File: src/rtl/ooo_pkg.sv
// Shared types and constants for the out-of-order front end: the dispatch
// FIFO entry layout, common opcodes, machine sizes and the write-back snoop
// helper used when DISPATCH_FWD_EN is defined.
package ooo_pkg;

  localparam int NUM_ROB           = 64;
  localparam int NUM_PHYSICAL_REGS = 64;
  localparam int PHYS_TAG_W        = $clog2(NUM_PHYSICAL_REGS);

  localparam logic [6:0] OP_R     = 7'b0110011;
  localparam logic [6:0] OP_LOAD  = 7'b0000011;
  localparam logic [6:0] OP_STORE = 7'b0100011;

  typedef struct packed {
    logic [PHYS_TAG_W-1:0] dest;
    logic [PHYS_TAG_W-1:0] rs1;
    logic [PHYS_TAG_W-1:0] rs2;
    logic [31:0]           rs1_val;
    logic [31:0]           rs2_val;
    logic [6:0]            opcode;
    logic [31:0]           imm;
  } dispatch_entry_t;

  // Replaces stale operand values with a broadcast result. Tag 0 is the
  // hard-wired zero register and must never pick up a broadcast.
  function automatic dispatch_entry_t snoop_entry(
    input dispatch_entry_t       e,
    input logic                  wbValid,
    input logic [PHYS_TAG_W-1:0] wbTag,
    input logic [31:0]           wbData
  );
    dispatch_entry_t r;
    r = e;
    if (wbValid && (wbTag != '0)) begin
      if (e.rs1 == wbTag) r.rs1_val = wbData;
      if (e.rs2 == wbTag) r.rs2_val = wbData;
    end
    return r;
  endfunction

endpackage

File: src/rtl/dispatch_fifo.sv
// In-order DEPTH-entry buffer between rename and issue-queue write.
// Push, pop, flush and occupancy count; with DISPATCH_FWD_EN defined every
// buffered entry (and the entry being written) snoops the write-back bus.
module dispatch_fifo
  import ooo_pkg::*;
#(
  parameter int DEPTH = 4,
  parameter int CNT_W = $clog2(DEPTH) + 1
) (
  input  logic                  clk,
  input  logic                  reset_n,
  input  logic                  flush_i,
  input  logic                  push_i,
  input  dispatch_entry_t       push_data_i,
  input  logic                  pop_i,
`ifdef DISPATCH_FWD_EN
  input  logic                  snoop_valid_i,
  input  logic [PHYS_TAG_W-1:0] snoop_tag_i,
  input  logic [31:0]           snoop_data_i,
`endif
  output dispatch_entry_t       head_o,
  output logic [CNT_W-1:0]      count_o
);

  localparam int PTR_W = $clog2(DEPTH);

  dispatch_entry_t  mem_q [DEPTH];
  logic [PTR_W-1:0] rdPtr_q;
  logic [PTR_W-1:0] wrPtr_q;
  logic [CNT_W-1:0] count_q;
  dispatch_entry_t  writeEntry;

  // Incoming entry, updated by a same-cycle broadcast when forwarding is built
  always_comb begin
`ifdef DISPATCH_FWD_EN
    writeEntry = snoop_entry(push_data_i, snoop_valid_i, snoop_tag_i, snoop_data_i);
`else
    writeEntry = push_data_i;
`endif
  end

  // Storage, pointers and occupancy; storage is cleared on reset so the head reads 0
  always_ff @(posedge clk) begin
    if (!reset_n) begin
      for (int i = 0; i < DEPTH; i++) mem_q[i] <= '0;
      rdPtr_q <= '0;
      wrPtr_q <= '0;
      count_q <= '0;
    end else begin
`ifdef DISPATCH_FWD_EN
      for (int i = 0; i < DEPTH; i++)
        mem_q[i] <= snoop_entry(mem_q[i], snoop_valid_i, snoop_tag_i, snoop_data_i);
`endif
      if (flush_i) begin
        rdPtr_q <= '0;
        wrPtr_q <= '0;
        count_q <= '0;
      end else begin
        if (push_i) begin
          mem_q[wrPtr_q] <= writeEntry;
          wrPtr_q        <= wrPtr_q + 1'b1;
        end
        if (pop_i) rdPtr_q <= rdPtr_q + 1'b1;
        if (push_i && !pop_i)      count_q <= count_q + 1'b1;
        else if (!push_i && pop_i) count_q <= count_q - 1'b1;
      end
    end
  end

  assign head_o  = mem_q[rdPtr_q];
  assign count_o = count_q;

endmodule

File: src/rtl/dispatch_unit.sv
// Dispatch stage: buffers renamed instructions, allocates ROB slots against
// a credit counter and writes the head entry into the issue queue.
// DISPATCH_FWD_EN adds write-back snooping and same-cycle operand bypass;
// without it fwd_rs1/fwd_rs2 are tied to 0 and the wb_* inputs are unused.
module dispatch_unit #(
  parameter int DEPTH   = 4,
  parameter int NUM_ROB = ooo_pkg::NUM_ROB,
  parameter int PREG_W  = ooo_pkg::PHYS_TAG_W
) (
  input  logic                       clk,
  input  logic                       reset_n,
  input  logic                       flush,
  input  logic                       in_valid,
  output logic                       in_ready,
  input  logic [PREG_W-1:0]          in_phys_dest,
  input  logic [PREG_W-1:0]          in_phys_rs1,
  input  logic [PREG_W-1:0]          in_phys_rs2,
  input  logic [31:0]                in_rs1_val,
  input  logic [31:0]                in_rs2_val,
  input  logic [6:0]                 in_opcode,
  input  logic [31:0]                in_immediate,
  input  logic                       rob_commit,
  input  logic                       wb_valid,
  input  logic [PREG_W-1:0]          wb_tag,
  input  logic [31:0]                wb_data,
  input  logic                       issue_queue_full,
  output logic                       write_enable,
  output logic [PREG_W-1:0]          phys_dest,
  output logic [PREG_W-1:0]          phys_rs1,
  output logic [PREG_W-1:0]          phys_rs2,
  output logic [31:0]                phys_rs1_val,
  output logic [31:0]                phys_rs2_val,
  output logic [6:0]                 opcode,
  output logic [31:0]                immediate,
  output logic [$clog2(NUM_ROB)-1:0] ROB_entry_index,
  output logic [31:0]                fwd_rs1,
  output logic [31:0]                fwd_rs2
);

  import ooo_pkg::*;

  localparam int ROB_W  = $clog2(NUM_ROB);
  localparam int CRED_W = $clog2(NUM_ROB + 1);
  localparam int CNT_W  = $clog2(DEPTH) + 1;

  dispatch_entry_t   pushEntry;
  dispatch_entry_t   headEntry;
  logic [CNT_W-1:0]  fifoCount;
  logic              headValid;
  logic              doPush;
  logic              doDispatch;
  logic [ROB_W-1:0]  robTail_q, robTail_d;
  logic [CRED_W-1:0] credits_q, credits_d;

  // Capture every rename field into one FIFO entry
  always_comb begin
    pushEntry         = '0;
    pushEntry.dest    = in_phys_dest;
    pushEntry.rs1     = in_phys_rs1;
    pushEntry.rs2     = in_phys_rs2;
    pushEntry.rs1_val = in_rs1_val;
    pushEntry.rs2_val = in_rs2_val;
    pushEntry.opcode  = in_opcode;
    pushEntry.imm     = in_immediate;
  end

  // in_ready only looks at registered occupancy, so issue_queue_full never reaches it
  assign in_ready   = (fifoCount < CNT_W'(DEPTH));
  assign headValid  = (fifoCount != '0);
  assign doPush     = in_valid && in_ready && !flush;
  assign doDispatch = headValid && !issue_queue_full && (credits_q != '0) && !flush;

  dispatch_fifo #(
    .DEPTH (DEPTH),
    .CNT_W (CNT_W)
  ) u_fifo (
    .clk           (clk),
    .reset_n       (reset_n),
    .flush_i       (flush),
    .push_i        (doPush),
    .push_data_i   (pushEntry),
    .pop_i         (doDispatch),
`ifdef DISPATCH_FWD_EN
    .snoop_valid_i (wb_valid),
    .snoop_tag_i   (wb_tag),
    .snoop_data_i  (wb_data),
`endif
    .head_o        (headEntry),
    .count_o       (fifoCount)
  );

  // Next ROB tail and credit count; a commit at full credit has nowhere to go
  always_comb begin
    robTail_d = robTail_q;
    credits_d = credits_q;
    if (flush) begin
      robTail_d = '0;
      credits_d = CRED_W'(NUM_ROB);
    end else begin
      if (doDispatch)
        robTail_d = (robTail_q == ROB_W'(NUM_ROB - 1)) ? '0 : robTail_q + 1'b1;
      if (doDispatch && !rob_commit)
        credits_d = credits_q - 1'b1;
      else if (!doDispatch && rob_commit && (credits_q != CRED_W'(NUM_ROB)))
        credits_d = credits_q + 1'b1;
    end
  end

  // ROB allocation state registers
  always_ff @(posedge clk) begin
    if (!reset_n) begin
      robTail_q <= '0;
      credits_q <= CRED_W'(NUM_ROB);
    end else begin
      robTail_q <= robTail_d;
      credits_q <= credits_d;
    end
  end

  assign write_enable    = doDispatch;
  assign phys_dest       = headEntry.dest;
  assign phys_rs1        = headEntry.rs1;
  assign phys_rs2        = headEntry.rs2;
  assign phys_rs1_val    = headEntry.rs1_val;
  assign phys_rs2_val    = headEntry.rs2_val;
  assign opcode          = headEntry.opcode;
  assign immediate       = headEntry.imm;
  assign ROB_entry_index = robTail_q;

`ifdef DISPATCH_FWD_EN
  assign fwd_rs1 = (wb_valid && (wb_tag != '0) && (wb_tag == headEntry.rs1)) ? wb_data : headEntry.rs1_val;
  assign fwd_rs2 = (wb_valid && (wb_tag != '0) && (wb_tag == headEntry.rs2)) ? wb_data : headEntry.rs2_val;
`else
  logic unusedWb;
  assign unusedWb = ^{wb_valid, wb_tag, wb_data};
  assign fwd_rs1  = '0;
  assign fwd_rs2  = '0;
`endif

endmodule
File: config.mk
export PLATFORM = asap7
export DESIGN_NAME = dispatch_unit
export DESIGN_NICKNAME = d
export VERILOG_FILES = /design/src/rtl/ooo_pkg.sv /design/src/rtl/dispatch_fifo.sv /design/src/rtl/dispatch_unit.sv
export SDC_FILE = /design/constraint.sdc
export NUM_CORES = 1
export LEC_CHECK = 0
export BUFFER_PORTS_ARGS = -buffer_cell BUFx2_ASAP7_75t_R
export CORE_ASPECT_RATIO = 0.75
export CORE_UTILIZATION = 59
export CORNER = TC
export CTS_BUF_LIST = BUFx16f_ASAP7_75t_R
export CTS_CLUSTER_DIAMETER = 40
export DETAILED_ROUTE_END_ITERATION = 10
export GPL_ROUTABILITY_DRIVEN = 0
export GPL_TIMING_DRIVEN = 0
export PLACE_DENSITY_LB_ADDON = 0.12
export REMOVE_ABC_BUFFERS = 1
export SYNTH_ARGS = -nofsm -noshare
export SYNTH_HDL_FRONTEND = slang
export SYNTH_SLANG_ARGS = --single-unit
File: constraint.sdc
# times in ps, capacitances in fF
create_clock -name clk -period 470 [get_ports clk]
set_clock_uncertainty 20 [all_clocks]
set_input_delay 23.5 -clock clk [delete_from_list [all_inputs] [get_ports clk]]
set_output_delay 23.5 -clock clk [all_outputs]
set_load 0.5 [all_outputs]
==> results of run 1 <==
-- final timing paths --
kind                            start  slack [ps]                    to
hold reg to reg   u_fifo.mem_q[3][52]          45   u_fifo.mem_q[3][52]
setup reg to reg    u_fifo.count_o[2]          44  u_fifo.mem_q[0][114]
setup / recovery              reset_n          21  u_fifo.mem_q[0][114]
hold / removal        in_phys_dest[3]           2  u_fifo.mem_q[1][118]
-- what timing repair did --
item / 4_1_cts / 5_1_grt
endpoints found under the setup margin: 188 / 207
hold buffers: 589 / 0
pin swaps: 1 / 2
gates cloned: 1 / 5
endpoints found under the hold margin: 498 / 0
setup buffers: 3 / 2
resized for setup: 3 / 1
-- per-stage QoR --
stage | power, mW | instance area [µm²] | setup TNS (ps)
after floorplan | 1.481 | 324.1 | -214174
final | 2.467 | 422.0 | 0
after CTS | 2.461 | 421.0 | 0
after detailed placement | 1.584 | 367.4 | -19151
after global routing | 2.512 | 422.0 | 0
after global placement | 1.568 | 348.3 | -662248
-- registers in the layout, indices dropped and copies added (netlist names), named ones only --
register / flops
credits_q: 7
ROB_entry_index: 6
u_fifo.wrPtr_q: 2
u_fifo.mem_q: 484
u_fifo.rdPtr_q: 2
u_fifo.count_o: 3
-- where the power goes --
| part | switching (mW) | internal, mW | leakage (nW) |
|---|---|---|---|
| logic | 0.135 | 0.157 | 329 |
| registers | 0.00992 | 1.32 | 112 |
| clock network | 0.442 | 0.406 | 14.8 |
| total | 0.587 | 1.88 | 455 |
-- final cells by class --
type | count | area (µm²)
clock inverters | 19 | 1.108
inverters | 508 | 22.31
tie cells | 64 | 2.799
flip-flops and latches | 506 | 147.6
well taps | 193 | 5.628
repair buffers | 933 | 81.66
multi-input cells | 1645 | 152.2
clock buffers | 27 | 8.661
fillers | 2923 | 157.3
-- cells by family after synthesis --
logic type               share of synthesized area
AND/OR/NAND/NOR                             0.1960
buffers and inverters                       0.1325
AO/OA/AOI/OAI                               0.2384
flip-flops                                  0.4280
other                                    0.0001269
adder cells (fa/ha/maj)                   0.001184
XOR/XNOR                                  0.003764
-- synthesized netlist by cell type, drive strengths merged, types with 4 or more instances --
library cell,count
AND2,12
AND3,460
AND4,5
AO21,693
AO22,39
BUF,300
DFFHQN,506
INV,508
NAND2,140
NOR2,122
OA21,6
OA211,123
OAI21,4
OR3,10
OR4,6
XNOR2,6
-- worst register-to-register path, stage delays in order (launching register included) --
cell and delay [ps]:
DFFHQNx1 72, AND3x2 67, AND2x6 45, AND3x1 48, BUFx6f 34, BUFx6f 27
BUFx6f 27, BUFx6f 28, AO21x1 27, BUFx2 17
-- metal layers --
metal / wire length [µm] / up-vias / GRT usage / part of all wire
M1: - / 11000 / - / -
M2: 2900 / 15230 / 0.3277 / 0.34
M3: 4347 / 2043 / 0.3137 / 0.51
M4: 1018 / 304 / 0.02659 / 0.12
M5: 247 / 0 / 0.02509 / 0.029
M6: 0 / 0 / 0 / 0
M7: 0 / - / 0 / 0
-- cell usage in the layout, fill, tap and decap left out, types with 3 or more instances in the layout --
cell      count
OA21x2        6
TIELOx1      64
INVx1       508
AND2x4        4
OAI21x1       4
XNOR2x2       5
AND4x1        5
BUFx10       14
BUFx2       843
NOR2x1      122
AO22x1       39
BUFx3         3
AO21x1      650
BUFx16f      44
INVx2        13
OR4x1         6
AND3x1      459
BUFx6f       42
OA211x2     123
INVx3         6
NAND2x1     139
DFFHQNx1    504
OR3x1         8
AND2x2       10
BUFx24       11
AO21x2       43
==> impl_metrics.ini, run 1 <==
[outcome]
outcome = complete, no violations

[clocking]
cts_buffers = 26
cts_max_level = 1
clock_latency_ps = 80
cts_tree = built
clockRootBuffer = BUFx16f
clockBufferDepth = 3
cts.sinks = 506
cts.clk_slew.worst_paths_ps = 22

[setup_path]
crit_type = in -> reg
cp.depth = 14
ff2ff_path_depth = 9
crit_chain = BUFx2 -> BUFx2 -> BUFx8 -> BUFx24 -> BUFx24 -> AND2x6 -> NAND3x2 -> BUFx6f -> BUFx6f -> BUFx10 -> BUFx6f -> AND3x1 -> AO21x1 -> BUFx2
crit_family = buffers and inverters
path_max_fanout = 113
cpPeakStageDelay_ps = 60
critPathBufInv = 10
cpMaxStageDelayCell = BUFx24
worstSetupEndpointType = register
worstSetupStartpointType = input pin
required_ps = 514
crit_arrival_ps = 493

[synth]
yosys_warnings = 1
synthArstFlopShare = 0
syn_area_per_cell_um2 = 0.1166
synth_seq_cells = 506
yosysTopAreaCell = DFFHQNx1
synth_top_cell_area_share = 0.4280
synth.area.top_cells = DFFHQNx1, AO21x1, AND3x1
synth.distinct_cells = 36
netlist_instances = 2957
ys_seq_area_frac = 0.4280
synth_area_um2 = 344.7
synth_flop_cell = DFFHQNx1

[worst_hold_path]
worstHoldPathCells = 5
holdCritPathClass = in -> reg

[drt]
drc_errors = 0
drtAntennaViolNets = 0
drt_iter0_drc = 693
first_pass_iters = 4
vias = 28580
routed_wl_um = 8514
viasPerCell = 7.337
wl_per_cell_um = 2.186

[global_route]
grt_pass1_vias = 26770
grt_max_degree = 120
grt.total_usage = 0.1433
grt_pass1_wl_um = 13160
gr-total-overflow = 0

[run]
maxCapViolations = 0

[layout]
diodes = 0
area_growth_pct = 22.40
fin_util = 0.7284
drive_above_1_share = 0.3196
stdcell_count = 3895
nNetsFinal = 3852

[sta]
worst_pin_slew_ps = 280.7
post-route-min-period_ps = 448.9
slew_viol_final = 0
max_freq_mhz = 2228
maxSlewHeadroom = 0.1227
setup_slack_ps = 21.09
finalSetupViolations = 0
holdWs_ps = 1.763
hold_viol = 0
finalCritPeriodShare = 0.9551
rsz0062_at_grt = false

[floorplan]
die_y_um = 22.93
die-area_um2 = 686.0
rows = 77
io_pins = 359
core_area_um2 = 579.3
chipWidth_um = 29.91
start_util = 0.5951

[pwr]
power.leakage_nw = 455.0
max-vdd-ir-drop_v = 0.003727
power.density_nw_per_um2 = 5846

[place]
dp_hpwl_um = 5157
io_buffer_count = 255
dp_worst_setup_slack_ps = -123.5
placed_cells = 3250
Note: power is estimated with default switching activity, not from simulation.
==> run 2: changes to the inputs <==
- CORE_UTILIZATION: 59 -> 53
- clock period: 470 -> 400 ps (I/O delays scaled with it)
==> run 2 against run 1 <==
Net effect: largest power group unchanged; critical path depth is 6 lower; final cell count rose by 3.0%; first-iteration DRC count down 6.9%; wire length grew 11%; sequential cell count did not move.
==> impl_metrics.ini, run 2 (same netlist as run 1, synthesis figures left out) <==
[layout]
nNetsFinal = 3956
layout_commonest_cell = BUFx2
drive_above_1_share = 0.3406
diodes = 0
top_register = u_fifo.mem_q
stdcell_count = 4011
area_growth_pct = 27.65
fillCellCount = 3334
final_cell_mix = BUFx2, AO21x1, INVx1, DFFHQNx1, AND3x1
fin_util = 0.6850
largest_register_ffs = 484

[floorplan]
chipWidth_um = 31.45
die-area_um2 = 757.5
io_pins = 359
die_y_um = 24.09
start_util = 0.5366
rows = 81
core_area_um2 = 642.5

[run]
maxCapViolations = 0

[sta]
finalCritPeriodShare = 0.9921
max_freq_mhz = 2520
maxSlewHeadroom = 0.07953
worst_pin_slew_ps = 294.6
hold_viol = 0
holdWs_ps = 7.197
post-route-min-period_ps = 396.8
slew_viol_final = 0
finalSetupViolations = 0
setup_tns_ps = 0

[setup_path]
crit_chain = INVx1 -> NAND2x2 -> OAI21x1 -> BUFx6f -> BUFx6f -> BUFx10 -> AND3x1 -> AO21x1
worstSetupStartpointType = register
cpPeakStageDelay_ps = 80
worstSetupEndpointType = register
required_ps = 443
path_max_fanout = 17
cpMaxStageDelayCell = DFFHQNx2
crit_arrival_ps = 440
cp_common_cell = BUFx6f
crit_type = reg -> reg

[pwr]
power.leakage_nw = 502.7
max-vdd-ir-drop_v = 0.004109
power_mw = 2.955
power.density_nw_per_um2 = 6714

[clocking]
cts_tree = built
clockRootBuffer = BUFx16f
cts_buffers = 26
clockBufferDepth = 3
cts.clk_slew.worst_paths_ps = 23
clock_latency_ps = 81
cts.sinks = 506
cts_max_level = 1

[global_route]
m2_usage = 0.3338
gr-total-overflow = 0
grt_pass1_vias = 27220
grt.total_usage = 0.1393
busiest_layer = M2
use_m4 = 0.02212
grt_util_m3 = 0.2945
grt_max_degree = 106
grt_pass1_wl_um = 13960

[drt]
drt_iter0_drc = 645
routed_wl_um = 9422
viasPerCell = 7.413
first_pass_iters = 4
wl_per_cell_um = 2.349
drtAntennaViolNets = 0
vias = 29730
drc_errors = 0

[place]
placed_cells = 3257
io_buffer_count = 255
dp_hpwl_um = 5201

[worst_hold_path]
holdCritPathClass = in -> reg

[outcome]
outcome = complete, no violations
run 2: cell types whose count changed in the layout (fill, tap and decap cells not counted), sizes merged:
cell / delta
BUF: +104
CKINVDC: +1
OR3: +1
run 2: area by class of cell:
type | instances | area, µm² | area share
sequential | 506 | 147.6 | 0.3355
clock inverter | 19 | 1.196 | 0.002717
timing repair inverter | 1 | 0.1166 | 0.0002651
timing repair buffer | 1035 | 97.80 | 0.2223
inverter | 508 | 22.70 | 0.05159
tap | 203 | 5.919 | 0.01345
clock buffer | 29 | 9.302 | 0.02114
multi-input combinational | 1646 | 152.6 | 0.3467
tie | 64 | 2.799 | 0.006361
run 2: what timing repair did:
action,4_1_cts,5_1_grt
setup endpoints to repair,429,287
hold buffers,601,1
pin swaps,22,9
cloned,32,17
resized for setup,85,24
endpoints found under the hold margin,501,1
setup buffers,42,19
run 2: final timing paths:
check	startpoint	end	slack, ps	cells past startpoint
max	u_fifo.wrPtr_q[0]	u_fifo.mem_q[3][9]	3	8
min	reset_n	u_fifo.mem_q[0][28]	7	4
max reg2reg	u_fifo.wrPtr_q[0]	u_fifo.mem_q[3][9]	3	8
min reg2reg	u_fifo.rdPtr_q[0]	register	43	2
run 2: metal layers:
| metal | vias up | wire length [µm] | share of wire |
|---|---|---|---|
| M5 | 2 | 269 | 0.029 |
| M7 | - | 0 | 0 |
| M6 | 0 | 9 | 0.00096 |
| M3 | 2282 | 4634 | 0.49 |
| M1 | 11210 | - | - |
| M4 | 296 | 1139 | 0.12 |
| M2 | 15940 | 3368 | 0.36 |
run 2: power breakdown:
part           switching (mW)  total (mW)  internal (mW)
registers              0.0116        1.56           1.54
clock network           0.530        1.04          0.513
logic                   0.163       0.356          0.192
total                   0.705        2.95           2.25
run 2: worst max-delay path, delay by kind of cell, from the launching register on:
kind	cells	cell delay, ps
simple gates	2	50
compound gates	2	83
flops	1	80
buf+inv	4	137
run 2: metrics by stage:
| step | worst slack, ps | area [µm²] |
|---|---|---|
| after floorplan | -1501 | 324.1 |
| after global placement | -1888 | 348.6 |
| after detailed placement | -166.8 | 367.9 |
| after CTS | -18.74 | 435.4 |
| after global routing | -2.074 | 440.1 |
| final | 3.169 | 440.1 |
==> run 3: changes to the inputs <==
--- a/constraint.sdc
+++ b/constraint.sdc
@@ -4,3 +4,3 @@
 set_input_delay 20 -clock clk [delete_from_list [all_inputs] [get_ports clk]]
 set_output_delay 20 -clock clk [all_outputs]
-set_load 0.5 [all_outputs]
+set_load 1 [all_outputs]
==> run 3 against run 2 <==
Net effect: worst hold slack improved by 2.0 ps; combinational power increased by 2%; largest cell class unchanged; critical path depth increased by 3; sequential cell count unchanged.
==> impl_metrics.ini, run 3 (same netlist as run 1, synthesis figures left out) <==
[place]
dpl_cell_area_um2 = 367.9
placed_cells = 3257
dp_worst_setup_slack_ps = -166.8
dp_hpwl_um = 5201
io_buffer_count = 255

[drt]
drtAntennaViolNets = 0
vias = 29810
viasPerCell = 7.428
drc_errors = 0
first_pass_iters = 4
routed_wl_um = 9468
wl_per_cell_um = 2.359
drt_iter0_drc = 642

[pwr]
p_int_mw = 2.251
seqPwrFrac = 0.525
power.leakage_nw = 505.7
switchingPower_mw = 0.7111
switching_share = 0.2400
max-vdd-ir-drop_v = 0.004035
clkPwrFrac = 0.352
power.density_nw_per_um2 = 6720
power_mw = 2.963
p_comb_frac = 0.122

[floorplan]
io_pins = 359
die-area_um2 = 757.5
chipWidth_um = 31.45
core_area_um2 = 642.5
start_util = 0.5366
die_y_um = 24.09
rows = 81

[global_route]
grt_pass1_wl_um = 13970
grt.total_usage = 0.1394
use_m4 = 0.02217
grt_pass1_vias = 27220
grt_util_m3 = 0.2947
gr-total-overflow = 0
busiest_layer = M2
m2_usage = 0.3340
grt_max_degree = 106

[layout]
top_register = u_fifo.mem_q
stdcell_count = 4013
fillCellCount = 3327
area_growth_pct = 27.90
fin_util = 0.6863
drive_above_1_share = 0.3412
largest_register_ffs = 484
diodes = 0
final_cell_mix = BUFx2, AO21x1, INVx1, DFFHQNx1, AND3x1
seq_area_um2 = 147.6
nNetsFinal = 3958
final_area_um2 = 440.9
layout_commonest_cell = BUFx2
multi_input_area_um2 = 152.7

[clocking]
cts.clk_slew.worst_paths_ps = 21
cts.sinks = 506
clock_latency_ps = 80
cts_tree = built
clockBufferDepth = 3
cts_buffers = 26
cts_max_level = 1
clockRootBuffer = BUFx16f

[setup_path]
required_ps = 444
worstSetupEndpointType = register
path_max_fanout = 3
worstSetupStartpointType = register
crit_arrival_ps = 440
crit_type = reg -> reg

[sta]
setup_slack_ps = 4.047
worst_pin_slew_ps = 295.6
hold_viol = 0
rsz0062_at_grt = true
max_freq_mhz = 2526
maxSlewHeadroom = 0.07633
finalCritPeriodShare = 0.9899
post-route-min-period_ps = 396.0
finalSetupViolations = 0
slew_viol_final = 0

[run]
maxCapViolations = 0

[outcome]
outcome = complete, no violations

[worst_hold_path]
holdCritPathClass = in -> reg
## run 3: cell types whose count changed in the layout (fill, tap and decap cells not counted), sizes merged
cell,before,now
BUF,1064,1066
## run 3: through the flow
stage	hold slack [ps]	setup TNS, ps
floorplan	7.088	-253350
global placement	28.59	-709286
detailed placement	28.98	-35689
CTS	1.156	-289.5
global route	6.379	-7.916
finish	9.216	0
## run 3: cell type report
type | count | share of cell area
tie | 64 | 0.006349
timing repair inverter | 1 | 0.0002645
multi-input combinational | 1646 | 0.3463
clock inverter | 19 | 0.002711
sequential | 506 | 0.3348
inverter | 508 | 0.05148
timing repair buffer | 1037 | 0.2236
tap | 203 | 0.01342
clock buffer | 29 | 0.02110
## run 3: power by group through the flow
stage               combinational, mW  clock (mW)  sequential, mW
floorplan                       0.135           0            1.61
global route                    0.378        1.09            1.55
detailed placement              0.257           0            1.61
global placement                0.237           0            1.61
CTS                             0.353        1.05            1.56
finish                          0.363        1.04            1.56
## run 3: layer usage
layer / part of all wire / routed length [µm]
M3: 0.49 / 4670
M2: 0.36 / 3387
M6: 0.00095 / 9
M5: 0.029 / 271
M4: 0.12 / 1129
M7: 0 / 0
## run 3: path summary, 6_finish.rpt
kind,startpoint,endpoint,slack [ps],cells after the start
worst max-delay path,u_fifo.count_o[1],credits_q[6],4,11
worst min-delay path,reset_n,u_fifo.mem_q[0][28],9,4
worst max register to register,u_fifo.count_o[1],credits_q[6],4,11
worst min register to register,u_fifo.rdPtr_q[0],register,43,2
## run 3: worst max-delay path, cell delays in order, from the launching register on
cell and delay (ps):
DFFHQNx1 64, AND3x4 36, OR3x1 35, OR3x2 43, INVx3 13, FAx1 26, OR5x1 50, INVx1 10
OA21x2 21, AO21x1 20, AO21x1 21, AO21x1 18
## run 3: timing repair
| item | in CTS | in global routing |
|---|---|---|
| endpoints found under the setup margin | 429 | 287 |
| hold buffers | 601 | 1 |
| gates cloned | 31 | 22 |
| gates resized for setup | 96 | 47 |
| hold endpoints to repair | 501 | 1 |
| pin swaps | 22 | 17 |
| setup buffers | 42 | 20 |
